==> src/rtl/temporizador_pkg.sv <==
// rtl/temporizador_pkg.sv - shared constants for the phase-strobe timer
// Purpose: FSM state encoding and the default timer geometry reused by the
// vending-machine top level.
package temporizador_pkg;

    localparam logic [1:0] OCIOSO   = 2'd0;
    localparam logic [1:0] CONTANDO = 2'd1;
    localparam logic [1:0] PAUSADO  = 2'd2;

    localparam int NUM_FASES_PADRAO     = 3;
    localparam int PRIMEIRA_FASE_PADRAO = 2;
    localparam int PERIODO_PADRAO       = 5;
    localparam int LARG_CICLOS_PADRAO   = 8;

endpackage

==> src/rtl/temporizador_fases_contador_modulo.sv <==
// rtl/temporizador_fases_contador_modulo.sv - modulo-PERIODO counter with clear and wrap flag
// Purpose: counts 0..PERIODO-1 while en is high; limpar has priority and
// forces 0 at the next edge.
// Ports:
//   clk, rst : clock, asynchronous active-high reset
//   en       : advance the count this edge
//   limpar   : synchronous clear (overrides en)
//   valor_d  : next count value (what the register takes at the next edge)
//   wrap     : current count is PERIODO-1
module contador_modulo #(
    parameter int PERIODO = 5,
    parameter int W       = 3
) (
    input  logic         clk,
    input  logic         rst,
    input  logic         en,
    input  logic         limpar,
    output logic [W-1:0] valor_d,
    output logic         wrap
);

    logic [W-1:0] valor_q;

    always_comb begin
        wrap    = (valor_q == W'(PERIODO - 1));
        valor_d = valor_q;
        if (limpar) begin
            valor_d = '0;
        end else if (en) begin
            valor_d = wrap ? '0 : valor_q + W'(1);
        end
    end

    always_ff @(posedge clk or posedge rst) begin
        if (rst) begin
            valor_q <= '0;
        end else begin
            valor_q <= valor_d;
        end
    end

endmodule

==> src/rtl/temporizador_fases.sv <==
// rtl/temporizador_fases.sv - parametrised phase-strobe timer with pause and single-sweep mode
// Purpose: while enabled, runs a modulo-PERIODO count and drives one
// active-low strobe per phase slot, plus an end-of-period pulse and a
// saturating completed-period counter.
// Ports:
//   clk, rst   : clock, asynchronous active-high reset
//   habilitar  : run enable, 0 aborts to idle
//   modo_unico : 1 = one sweep per disparo, 0 = continuous
//   disparo    : start request (single mode, idle only)
//   pausar     : freeze the count while high
//   fase_n     : active-low strobes, bit k at count PRIMEIRA_FASE+k
//   fim_ciclo  : high in the last count slot
//   ocupado    : high while counting or paused
//   ciclos     : completed periods, saturating
module temporizador_fases
    import temporizador_pkg::*;
#(
    parameter int NUM_FASES     = NUM_FASES_PADRAO,
    parameter int PRIMEIRA_FASE = PRIMEIRA_FASE_PADRAO,
    parameter int PERIODO       = PERIODO_PADRAO,
    parameter int LARG_CICLOS   = LARG_CICLOS_PADRAO
) (
    input  logic                   clk,
    input  logic                   rst,
    input  logic                   habilitar,
    input  logic                   modo_unico,
    input  logic                   disparo,
    input  logic                   pausar,
    output logic [NUM_FASES-1:0]   fase_n,
    output logic                   fim_ciclo,
    output logic                   ocupado,
    output logic [LARG_CICLOS-1:0] ciclos
);

    localparam int LARG_CONT = (PERIODO > 1) ? $clog2(PERIODO) : 1;

    if ((NUM_FASES < 1) || (PERIODO < PRIMEIRA_FASE + NUM_FASES)) begin : g_param_invalido
        $error("temporizador_fases: PERIODO must be >= PRIMEIRA_FASE+NUM_FASES and NUM_FASES >= 1");
    end

    logic [1:0]             estado_q, estado_d;
    logic [LARG_CICLOS-1:0] ciclos_q, ciclos_d;
    logic [NUM_FASES-1:0]   fase_n_q, fase_n_d;
    logic                   fim_ciclo_q, fim_ciclo_d;
    logic                   ocupado_q, ocupado_d;

    logic                   cont_en, cont_limpar, cont_wrap;
    logic [LARG_CONT-1:0]   contador_d;

    contador_modulo #(
        .PERIODO (PERIODO),
        .W       (LARG_CONT)
    ) u_contador (
        .clk     (clk),
        .rst     (rst),
        .en      (cont_en),
        .limpar  (cont_limpar),
        .valor_d (contador_d),
        .wrap    (cont_wrap)
    );

    always_comb begin
        estado_d    = estado_q;
        ciclos_d    = ciclos_q;
        cont_en     = 1'b0;
        cont_limpar = 1'b0;
        case (estado_q)
            CONTANDO: begin
                if (!habilitar) begin
                    estado_d    = OCIOSO;
                    cont_limpar = 1'b1;
                end else if (pausar) begin
                    estado_d = PAUSADO;
                end else begin
                    cont_en = 1'b1;
                    if (cont_wrap) begin
                        if (ciclos_q != '1) begin
                            ciclos_d = ciclos_q + LARG_CICLOS'(1);
                        end
                        // modo_unico is only honoured here, so a mid-period change
                        // takes effect at the next wrap.
                        if (modo_unico) begin
                            estado_d = OCIOSO;
                        end
                    end
                end
            end
            PAUSADO: begin
                if (!habilitar) begin
                    estado_d    = OCIOSO;
                    cont_limpar = 1'b1;
                end else if (!pausar) begin
                    estado_d = CONTANDO;
                end
            end
            default: begin
                cont_limpar = 1'b1;
                if (habilitar && (!modo_unico || disparo)) begin
                    estado_d = CONTANDO;
                    ciclos_d = '0;
                end
            end
        endcase
    end

    // Outputs are decoded from next-state values so the registered outputs
    // line up with the state/count they describe.
    always_comb begin
        fase_n_d    = '1;
        fim_ciclo_d = 1'b0;
        ocupado_d   = (estado_d != OCIOSO);
        if (estado_d == CONTANDO) begin
            for (int k = 0; k < NUM_FASES; k++) begin
                if (contador_d == LARG_CONT'(PRIMEIRA_FASE + k)) begin
                    fase_n_d[k] = 1'b0;
                end
            end
            fim_ciclo_d = (contador_d == LARG_CONT'(PERIODO - 1));
        end
    end

    always_ff @(posedge clk or posedge rst) begin
        if (rst) begin
            estado_q    <= OCIOSO;
            ciclos_q    <= '0;
            fase_n_q    <= '1;
            fim_ciclo_q <= 1'b0;
            ocupado_q   <= 1'b0;
        end else begin
            estado_q    <= estado_d;
            ciclos_q    <= ciclos_d;
            fase_n_q    <= fase_n_d;
            fim_ciclo_q <= fim_ciclo_d;
            ocupado_q   <= ocupado_d;
        end
    end

    assign fase_n    = fase_n_q;
    assign fim_ciclo = fim_ciclo_q;
    assign ocupado   = ocupado_q;
    assign ciclos    = ciclos_q;

endmodule
==> config.mk <==
export PLATFORM = ihp-sg13g2
export DESIGN_NAME = temporizador_fases
export DESIGN_NICKNAME = d
export VERILOG_FILES = /design/src/rtl/temporizador_pkg.sv /design/src/rtl/temporizador_fases_contador_modulo.sv /design/src/rtl/temporizador_fases.sv
export SDC_FILE = /design/constraint.sdc
export NUM_CORES = 1
export LEC_CHECK = 0
export ABC_CLOCK_PERIOD_IN_PS = 1400
export CELL_PAD_IN_SITES_DETAIL_PLACEMENT = 0
export CELL_PAD_IN_SITES_GLOBAL_PLACEMENT = 1
export CORE_AREA = 20 20 83 86
export CTS_BUF_LIST = sg13g2_buf_4 sg13g2_buf_8
export DETAILED_ROUTE_END_ITERATION = 8
export DIE_AREA = 0 0 103 106
export DONT_BUFFER_PORTS = 1
export GPL_ROUTABILITY_DRIVEN = 0
export HOLD_SLACK_MARGIN = 0.1
export PLACE_DENSITY = 0.75
export SLEW_MARGIN = 25
export SYNTH_ARGS = -nofsm -noshare
export SYNTH_HDL_FRONTEND = slang
export SYNTH_SLANG_ARGS = --single-unit
==> constraint.sdc <==
create_clock -name clk -period 1.4 [get_ports clk]
set_input_delay 0.07 -clock clk [delete_from_list [all_inputs] [get_ports clk]]
set_output_delay 0.07 -clock clk [all_outputs]
set_load 0.01 [all_outputs]
==> impl_metrics.env, run 1 <==
export IMPL_yosys_register_bits=18
export IMPL_routedWlPerCell_um=24.2
export IMPL_rrSetupSlack_ns=0.19
export IMPL_r2r_start="ciclos[4]"
export IMPL_stdcell_count=128
export IMPL_vias=815
export IMPL_grt_pass1_wl_um=4910
export IMPL_postRouteAntennaNets=0
export IMPL_crit_type="flop to flop"
export IMPL_hold_end="estado_q[0]"
export IMPL_hold_buffers=3
export IMPL_synth_top_flop_cell="dfrbpq_1"
export IMPL_metal4WireLength_um=56
export IMPL_cts_buffer_depth=2
export IMPL_hold_viol=0
export IMPL_die_x_um=103
export IMPL_rsz0062_at_grt="false"
export IMPL_grt_pass1_vias=804
export IMPL_portBuffers=0
export IMPL_timing_final_crit_share_pct=86.3
export IMPL_status="complete, no violations"
export IMPL_cp_top_family="simple AND/OR/NAND/NOR gates"
export IMPL_worstMarginPinSlew_ns=0.242
export IMPL_synth_area_mm2=0.00181
export IMPL_period_needed_ns=1.21
export IMPL_r2r_worst_path_cells=5
export IMPL_metal3_length_um=1500
export IMPL_first_iter_violations=44
export IMPL_peakVddDrop_mv=3.40
export IMPL_synth_cells=115
export IMPL_fin_nets=134
export IMPL_worst_setup_path_start_kind="flop"
export IMPL_hp_start="modo_unico"
export IMPL_cts_tree="built"
export IMPL_n_tap_cell=0
export IMPL_synth_seq_area_share_pct=48.8
export IMPL_cts_setup_buffers=0
export IMPL_drc_errors=0
export IMPL_area_growth_pct=5.92
export IMPL_htreeDepth=2
export IMPL_setup_violations=0
export IMPL_maxSlewHeadroom_pct=90.3
export IMPL_cts_root_buf="buf_4"
export IMPL_fp_row_count=16
export IMPL_crit_slowest_cell="dfrbpq_1"
export IMPL_die_h_um=106
export IMPL_drv_fanout=0
export IMPL_diodes=0
export IMPL_yosys_warnings=1
export IMPL_crit_top_cell="o21ai_1"
export IMPL_wl_um=3090
export IMPL_clk_transition_reported_paths_ns=0.04
export IMPL_routed_via_density=6.37
export IMPL_dp_hpwl_um=2300
export IMPL_dpl_cell_count=118
export IMPL_io_pins=19
export IMPL_clk_latency_ns=0.19
export IMPL_crit_fanout=8
export IMPL_syn_num_nets=121
export IMPL_hp_class="input port to flop"
export IMPL_coreArea_mm2=0.00377
export IMPL_fmax_ghz=0.827
export IMPL_cp_cell_sequence="and4_2 -> nand4_1 -> a21oi_2 -> o21ai_1 -> o21ai_1"
export IMPL_yosysUniqueCellTypes=26
export IMPL_fin_skew_ns=0.00728
export IMPL_holdPathStages=3
export IMPL_grt_max_degree=9
export IMPL_metal2Wirelength_um=1530
export IMPL_fill_cells=220
export IMPL_cts_buffers=5
export IMPL_fin_setup_tns_ns=0
export IMPL_post_cts_resized=0
export IMPL_drv_cap=0
export IMPL_cp_end_kind="flop"
export IMPL_crit_arrival_ns=1.26
export IMPL_grt_use_total_pct=4.31
export IMPL_reg2reg_to="ciclos[7]"
export IMPL_syn_avg_cell_area_um2=15.7
export IMPL_fp_dieArea_mm2=0.0109
export IMPL_cts_sinks=18
export IMPL_initial_core_util_pct=47.9
export IMPL_p_per_area_mw_per_mm2=642
export IMPL_slew_violations=0
export IMPL_grt_overflow_total=0
export IMPL_antenna_found_initial=0
export IMPL_path_buf_inv=0
export IMPL_required_ns=1.45
export IMPL_critPathMaxStageDelay_ns=0.27
export IMPL_drt_pre_antenna_iters=4
export IMPL_drive_above_1_share_pct=7.03
export IMPL_p_leak_nw=124
## flip-flops by register name, indices dropped and copies added, names as in the netlist
| name | cells |
|---|---|
| ciclos | 8 |
| estado_q | 2 |
| fase_n | 3 |
| fim_ciclo | 1 |
| ocupado | 1 |
| u_contador.valor_q | 3 |
## where the power goes
part,internal (mW),switching (mW)
Clock,0.135,0.124
Combinational,0.0763,0.126
Sequential,0.743,0.0245
Total,0.955,0.274
## cell type report
| class | instances | area (um^2) | share of cell area, % |
|---|---|---|---|
| clock buffer | 5 | 72.6 | 3.79 |
| clock inverter | 2 | 10.9 | 0.569 |
| inverter | 12 | 65.3 | 3.41 |
| multi-input combinational | 81 | 784 | 40.9 |
| sequential | 18 | 882 | 46.1 |
| timing repair buffer | 10 | 99.8 | 5.21 |
## worst register-to-register path, stage by stage, from the launching register on
cell and delay, ns:
dfrbpq_1 0.27, and4_2 0.24, nand4_1 0.18, a21oi_2 0.23, o21ai_1 0.11, o21ai_1 0.05
## cell usage in the layout, fill, tap and decap left out, drive strengths merged, types with 3 or more instances in the layout
master	count
and2	4
inv	14
a22oi	4
nand4	4
dlygate4sd3	3
buf	12
nand3	3
o21ai	13
nand2b	8
nor3	3
a21oi	8
nand2	4
nor4	4
nor2b	4
nor2	15
dfrbpq	18
## stage by stage
stage | worst slack, ns | util, % | power [mW] | instance area (um^2) | hold WS (ns)
3_3_place_gp | 0.272 | 47.2 | 0.971 | 1780 | 0.205
3_5_place_dp | 0.219 | 47.2 | 0.973 | 1780 | 0.207
2_1_floorplan | 0.281 | - | 0.934 | 1810 | 0.184
4_1_cts | 0.187 | 50.7 | 1.24 | 1910 | 0.130
5_1_grt | 0.104 | 50.7 | 1.29 | 1910 | 0.155
6_report | 0.191 | 50.7 | 1.23 | 1910 | 0.126
## synth_stat cells, drive strengths merged (3+ instances only)
library cell / number / area (um^2)
nand2: 4 / 29.0
inv: 12 / 65.3
a21oi: 8 / 78.0
nor4: 4 / 54.4
nor2: 15 / 109
nand3: 3 / 27.2
nand2b: 8 / 78.0
and2: 4 / 36.3
nor3: 3 / 27.2
nor2b: 4 / 36.3
o21ai: 13 / 118
a22oi: 4 / 43.4
nand4: 4 / 43.5
buf: 4 / 76.2
dfrbpq: 18 / 882
## worst max path at each step
stage | endpoint | from | cells past startpoint | slack, ns
6_report | ciclos[7] | ciclos[4] | 5 | 0.19
5_1_grt | ciclos[3] | ciclos[2] | 5 | 0.10
3_3_place_gp | ciclos[3] | ciclos[4] | 5 | 0.27
3_5_place_dp | ciclos[7] | ciclos[2] | 5 | 0.22
2_1_floorplan | ciclos[4] | estado_q[1] | 6 | 0.28
4_1_cts | ciclos[7] | ciclos[2] | 5 | 0.19
## kinds of logic (layout without fill, tap and decap cells)
family	Yosys count	in the layout	share of synthesized area [%]
buffers and inverters	16	29	7.83
AOI/OAI and AO/OA	26	26	14.0
DFF	18	18	48.8
xor gates and xnor gates	2	2	1.61
and+or+nand+nor	52	52	26.7
muxes	1	1	1.00
## layer usage
metal   up-vias  GRT usage, %  share of wire, %
Metal5        -             0                 0
Metal4        0             0               1.8
Metal3       17          7.37                49
Metal2      364          10.3                50
Metal1      434             -                 -
No activity file was read; power rests on OpenSTA's default activity.
==> inputs of run 2 (changes only) <==
Settings changed: ABC_AREA from default to 1, HOLD_SLACK_MARGIN 0.1 to 0.03, PLACE_DENSITY 0.75 to 0.74.
==> run 2 against run 1 <==
Net effect:
- sequential share of layout area rose by 1.3 points
- wire length fell by 3.9%
- synthesized area fell by 4.3%
- largest power group unchanged
- fmax barely moved
- cell count rose by 7.8%
- critical endpoint is now ciclos[2]
- non-clock buffer count fell by 3
- die area did not move
- utilization fell by 1.3 points
- clock-buffer cell count did not move
- via count fell by 3.8%
- synthesized cell count rose by 7.8%
- largest cell class unchanged
- worst setup slack barely moved
==> impl_metrics.env, run 2 <==
export IMPL_status="complete, no violations"
export IMPL_path_buf_inv=1
export IMPL_placed_area_mm2=0.00177
export IMPL_n_tap_cell=0
export IMPL_hold_viol=0
export IMPL_grt_max_degree=9
export IMPL_worstMarginPinSlew_ns=0.233
export IMPL_fp_dieArea_mm2=0.0109
export IMPL_antenna_found_initial=0
export IMPL_slew_violations=0
export IMPL_routed_via_density=5.68
export IMPL_diodes=0
export IMPL_yosys_warnings=1
export IMPL_grt_use_total_pct=4.26
export IMPL_die_x_um=103
export IMPL_p_per_area_mw_per_mm2=681
export IMPL_fmax_ghz=0.827
export IMPL_clk_latency_ns=0.18
export IMPL_required_ns=1.47
export IMPL_crit_type="flop to flop"
export IMPL_yosysUniqueCellTypes=20
export IMPL_fin_area_mm2=0.00186
export IMPL_netlist_top_cell_by_area="dfrbpq_1"
export IMPL_peakVddDrop_mv=2.39
export IMPL_initial_core_util_pct=45.8
export IMPL_maxSlewHeadroom_pct=90.7
export IMPL_dp_hpwl_um=2270
export IMPL_clk_transition_reported_paths_ns=0.04
export IMPL_setup_violations=0
export IMPL_io_pins=19
export IMPL_cts_tree="built"
export IMPL_grt_pass1_vias=807
export IMPL_synth_seq_area_share_pct=51.0
export IMPL_vias=784
export IMPL_final_cell_mix="27 x nand2_1, 23 x inv_1, 18 x dfrbpq_1, 13 x nand3_1, 12 x nor2_1"
export IMPL_portBuffers=0
export IMPL_htreeDepth=2
export IMPL_cts_buffer_depth=2
export IMPL_fin_setup_tns_ns=0
export IMPL_rsz0062_at_grt="false"
export IMPL_synth_top_flop_cell="dfrbpq_1"
export IMPL_layout_commonest_cell="nand2_1"
export IMPL_hold_buffers=0
export IMPL_stdcell_count=138
export IMPL_cp_end_kind="flop"
export IMPL_seq_area_um2=882
export IMPL_drc_errors=0
export IMPL_ys_top_cells_by_area="dfrbpq_1 51%, nand2_1 11%, nand3_1 6.8%"
export IMPL_area_growth_pct=7.77
export IMPL_multi_input_area_um2=715
export IMPL_cts_buffers=5
export IMPL_syn_avg_cell_area_um2=13.9
export IMPL_timing_final_crit_share_pct=86.4
export IMPL_r2r_worst_path_cells=8
export IMPL_cts_sinks=18
export IMPL_synth_common_cells="27 x nand2_1, 21 x inv_1, 18 x dfrbpq_1"
export IMPL_grt_pass1_wl_um=4990
export IMPL_first_iter_violations=37
export IMPL_crit_fanout=6
export IMPL_yosys_register_bits=18
export IMPL_wl_um=2970
export IMPL_fin_skew_ns=0.00183
export IMPL_largest_register_ffs=8
export IMPL_worst_path_stages=8
export IMPL_crit_slowest_cell="dfrbpq_1"
export IMPL_period_needed_ns=1.21
export IMPL_cts_root_buf="buf_4"
export IMPL_fin_nets=144
export IMPL_drive_above_1_share_pct=10.9
export IMPL_grt_overflow_total=0
export IMPL_worst_setup_path_start_kind="flop"
export IMPL_crit_arrival_ns=1.28
export IMPL_p_leak_nw=123
export IMPL_cp_top_family="simple AND/OR/NAND/NOR gates"
export IMPL_drv_fanout=0
export IMPL_final_util_pct=49.4
export IMPL_die_h_um=106
export IMPL_yosysMostFrequentCell="nand2_1"
export IMPL_coreArea_mm2=0.00377
export IMPL_fp_row_count=16
export IMPL_cp_cell_sequence="nand3_1 -> nor3_2 -> nand4_1 -> nand3_1 -> nand2_2 -> buf_1 -> nand3_1 -> nand2_1"
export IMPL_dpl_cell_count=129
export IMPL_hp_class="input port to asynchronous set/reset pin"
export IMPL_drt_pre_antenna_iters=3
export IMPL_critPathMaxStageDelay_ns=0.24
export IMPL_synth_top_area_share_pct=51.0
export IMPL_crit_top_cell="nand3_1"
export IMPL_synth_area_mm2=0.00173
export IMPL_syn_num_nets=130
export IMPL_fill_cells=239
export IMPL_drv_cap=0
export IMPL_routedWlPerCell_um=21.5
export IMPL_postRouteAntennaNets=0
export IMPL_synth_cells=124
run 2: changes by cell type after synthesis, sizes merged, moves of 5 or more:
cell    before  now
nand2        4   31
nand3        3   13
inv         12   23
o21ai       13    6
a21oi        8    2
nand2b       8    3
run 2: layout make-up:
class | count | share of cell area (%)
Sequential cell | 18 | 47.3
Multi-Input combinational cell | 83 | 38.4
Inverter | 23 | 7.11
Clock buffer | 5 | 3.89
Timing Repair Buffer | 7 | 2.73
Clock inverter | 2 | 0.584
run 2: per-stage QoR:
| step | hold slack (ns) | setup slack [ns] | power (mW) |
|---|---|---|---|
| finish | 0.0615 | 0.191 | 1.27 |
| global route | 0.0533 | 0.0381 | 1.33 |
| CTS | 0.0555 | 0.153 | 1.28 |
| detailed placement | 0.247 | 0.180 | 1.02 |
| global placement | 0.246 | 0.217 | 1.02 |
| floorplan | 0.227 | 0.319 | 0.959 |
run 2: power by group:
part / internal (mW) / switching [mW]
sequential: 0.772 / 0.0239
clock: 0.135 / 0.120
combinational: 0.0585 / 0.159
total: 0.966 / 0.302
run 2: cell families (layout without fill, tap and decap cells):
kind of cell / after synthesis / count (layout) / share of synthesized area, %
DFF: 18 / 18 / 51.0
AOI/OAI and AO/OA: 10 / 10 / 5.77
buffers and inverters: 23 / 37 / 7.66
and+or+nand+nor: 73 / 73 / 35.6
run 2: worst reg2reg max path: stages (launching register included):
cell and delay (ns):
dfrbpq_1 0.24, nand3_1 0.15, nor3_2 0.15, nand4_1 0.15
nand3_1 0.07, nand2_2 0.10, buf_1 0.13, nand3_1 0.05
nand2_1 0.06
run 2: path summary, 6_finish.rpt:
kind	from	end	slack (ns)
hold reg to reg	u_contador.valor_q[2]	u_contador.valor_q[2]	0.29
hold / removal	rst	fase_n[1]	0.06
max in group asynchronous	rst	ciclos[3]	1.04
setup / recovery	ciclos[2]	ciclos[2]	0.19
setup reg to reg	ciclos[2]	ciclos[2]	0.19
min in group clk	pausar	estado_q[1]	0.07
run 2: what timing repair did:
| item | in CTS | in global routing |
|---|---|---|
| setup buffers | 0 | 2 |
| gates resized for setup | 0 | 0 |
| setup endpoints to repair | 0 | 4 |
run 2: layer usage:
metal / up-vias / global-route usage [%] / wire length, um
Metal1: 429 / - / -
Metal2: 347 / 10.8 / 1540
Metal3: 8 / 6.85 / 1380
Metal4: 0 / 0 / 53
Metal5: - / 0 / 0
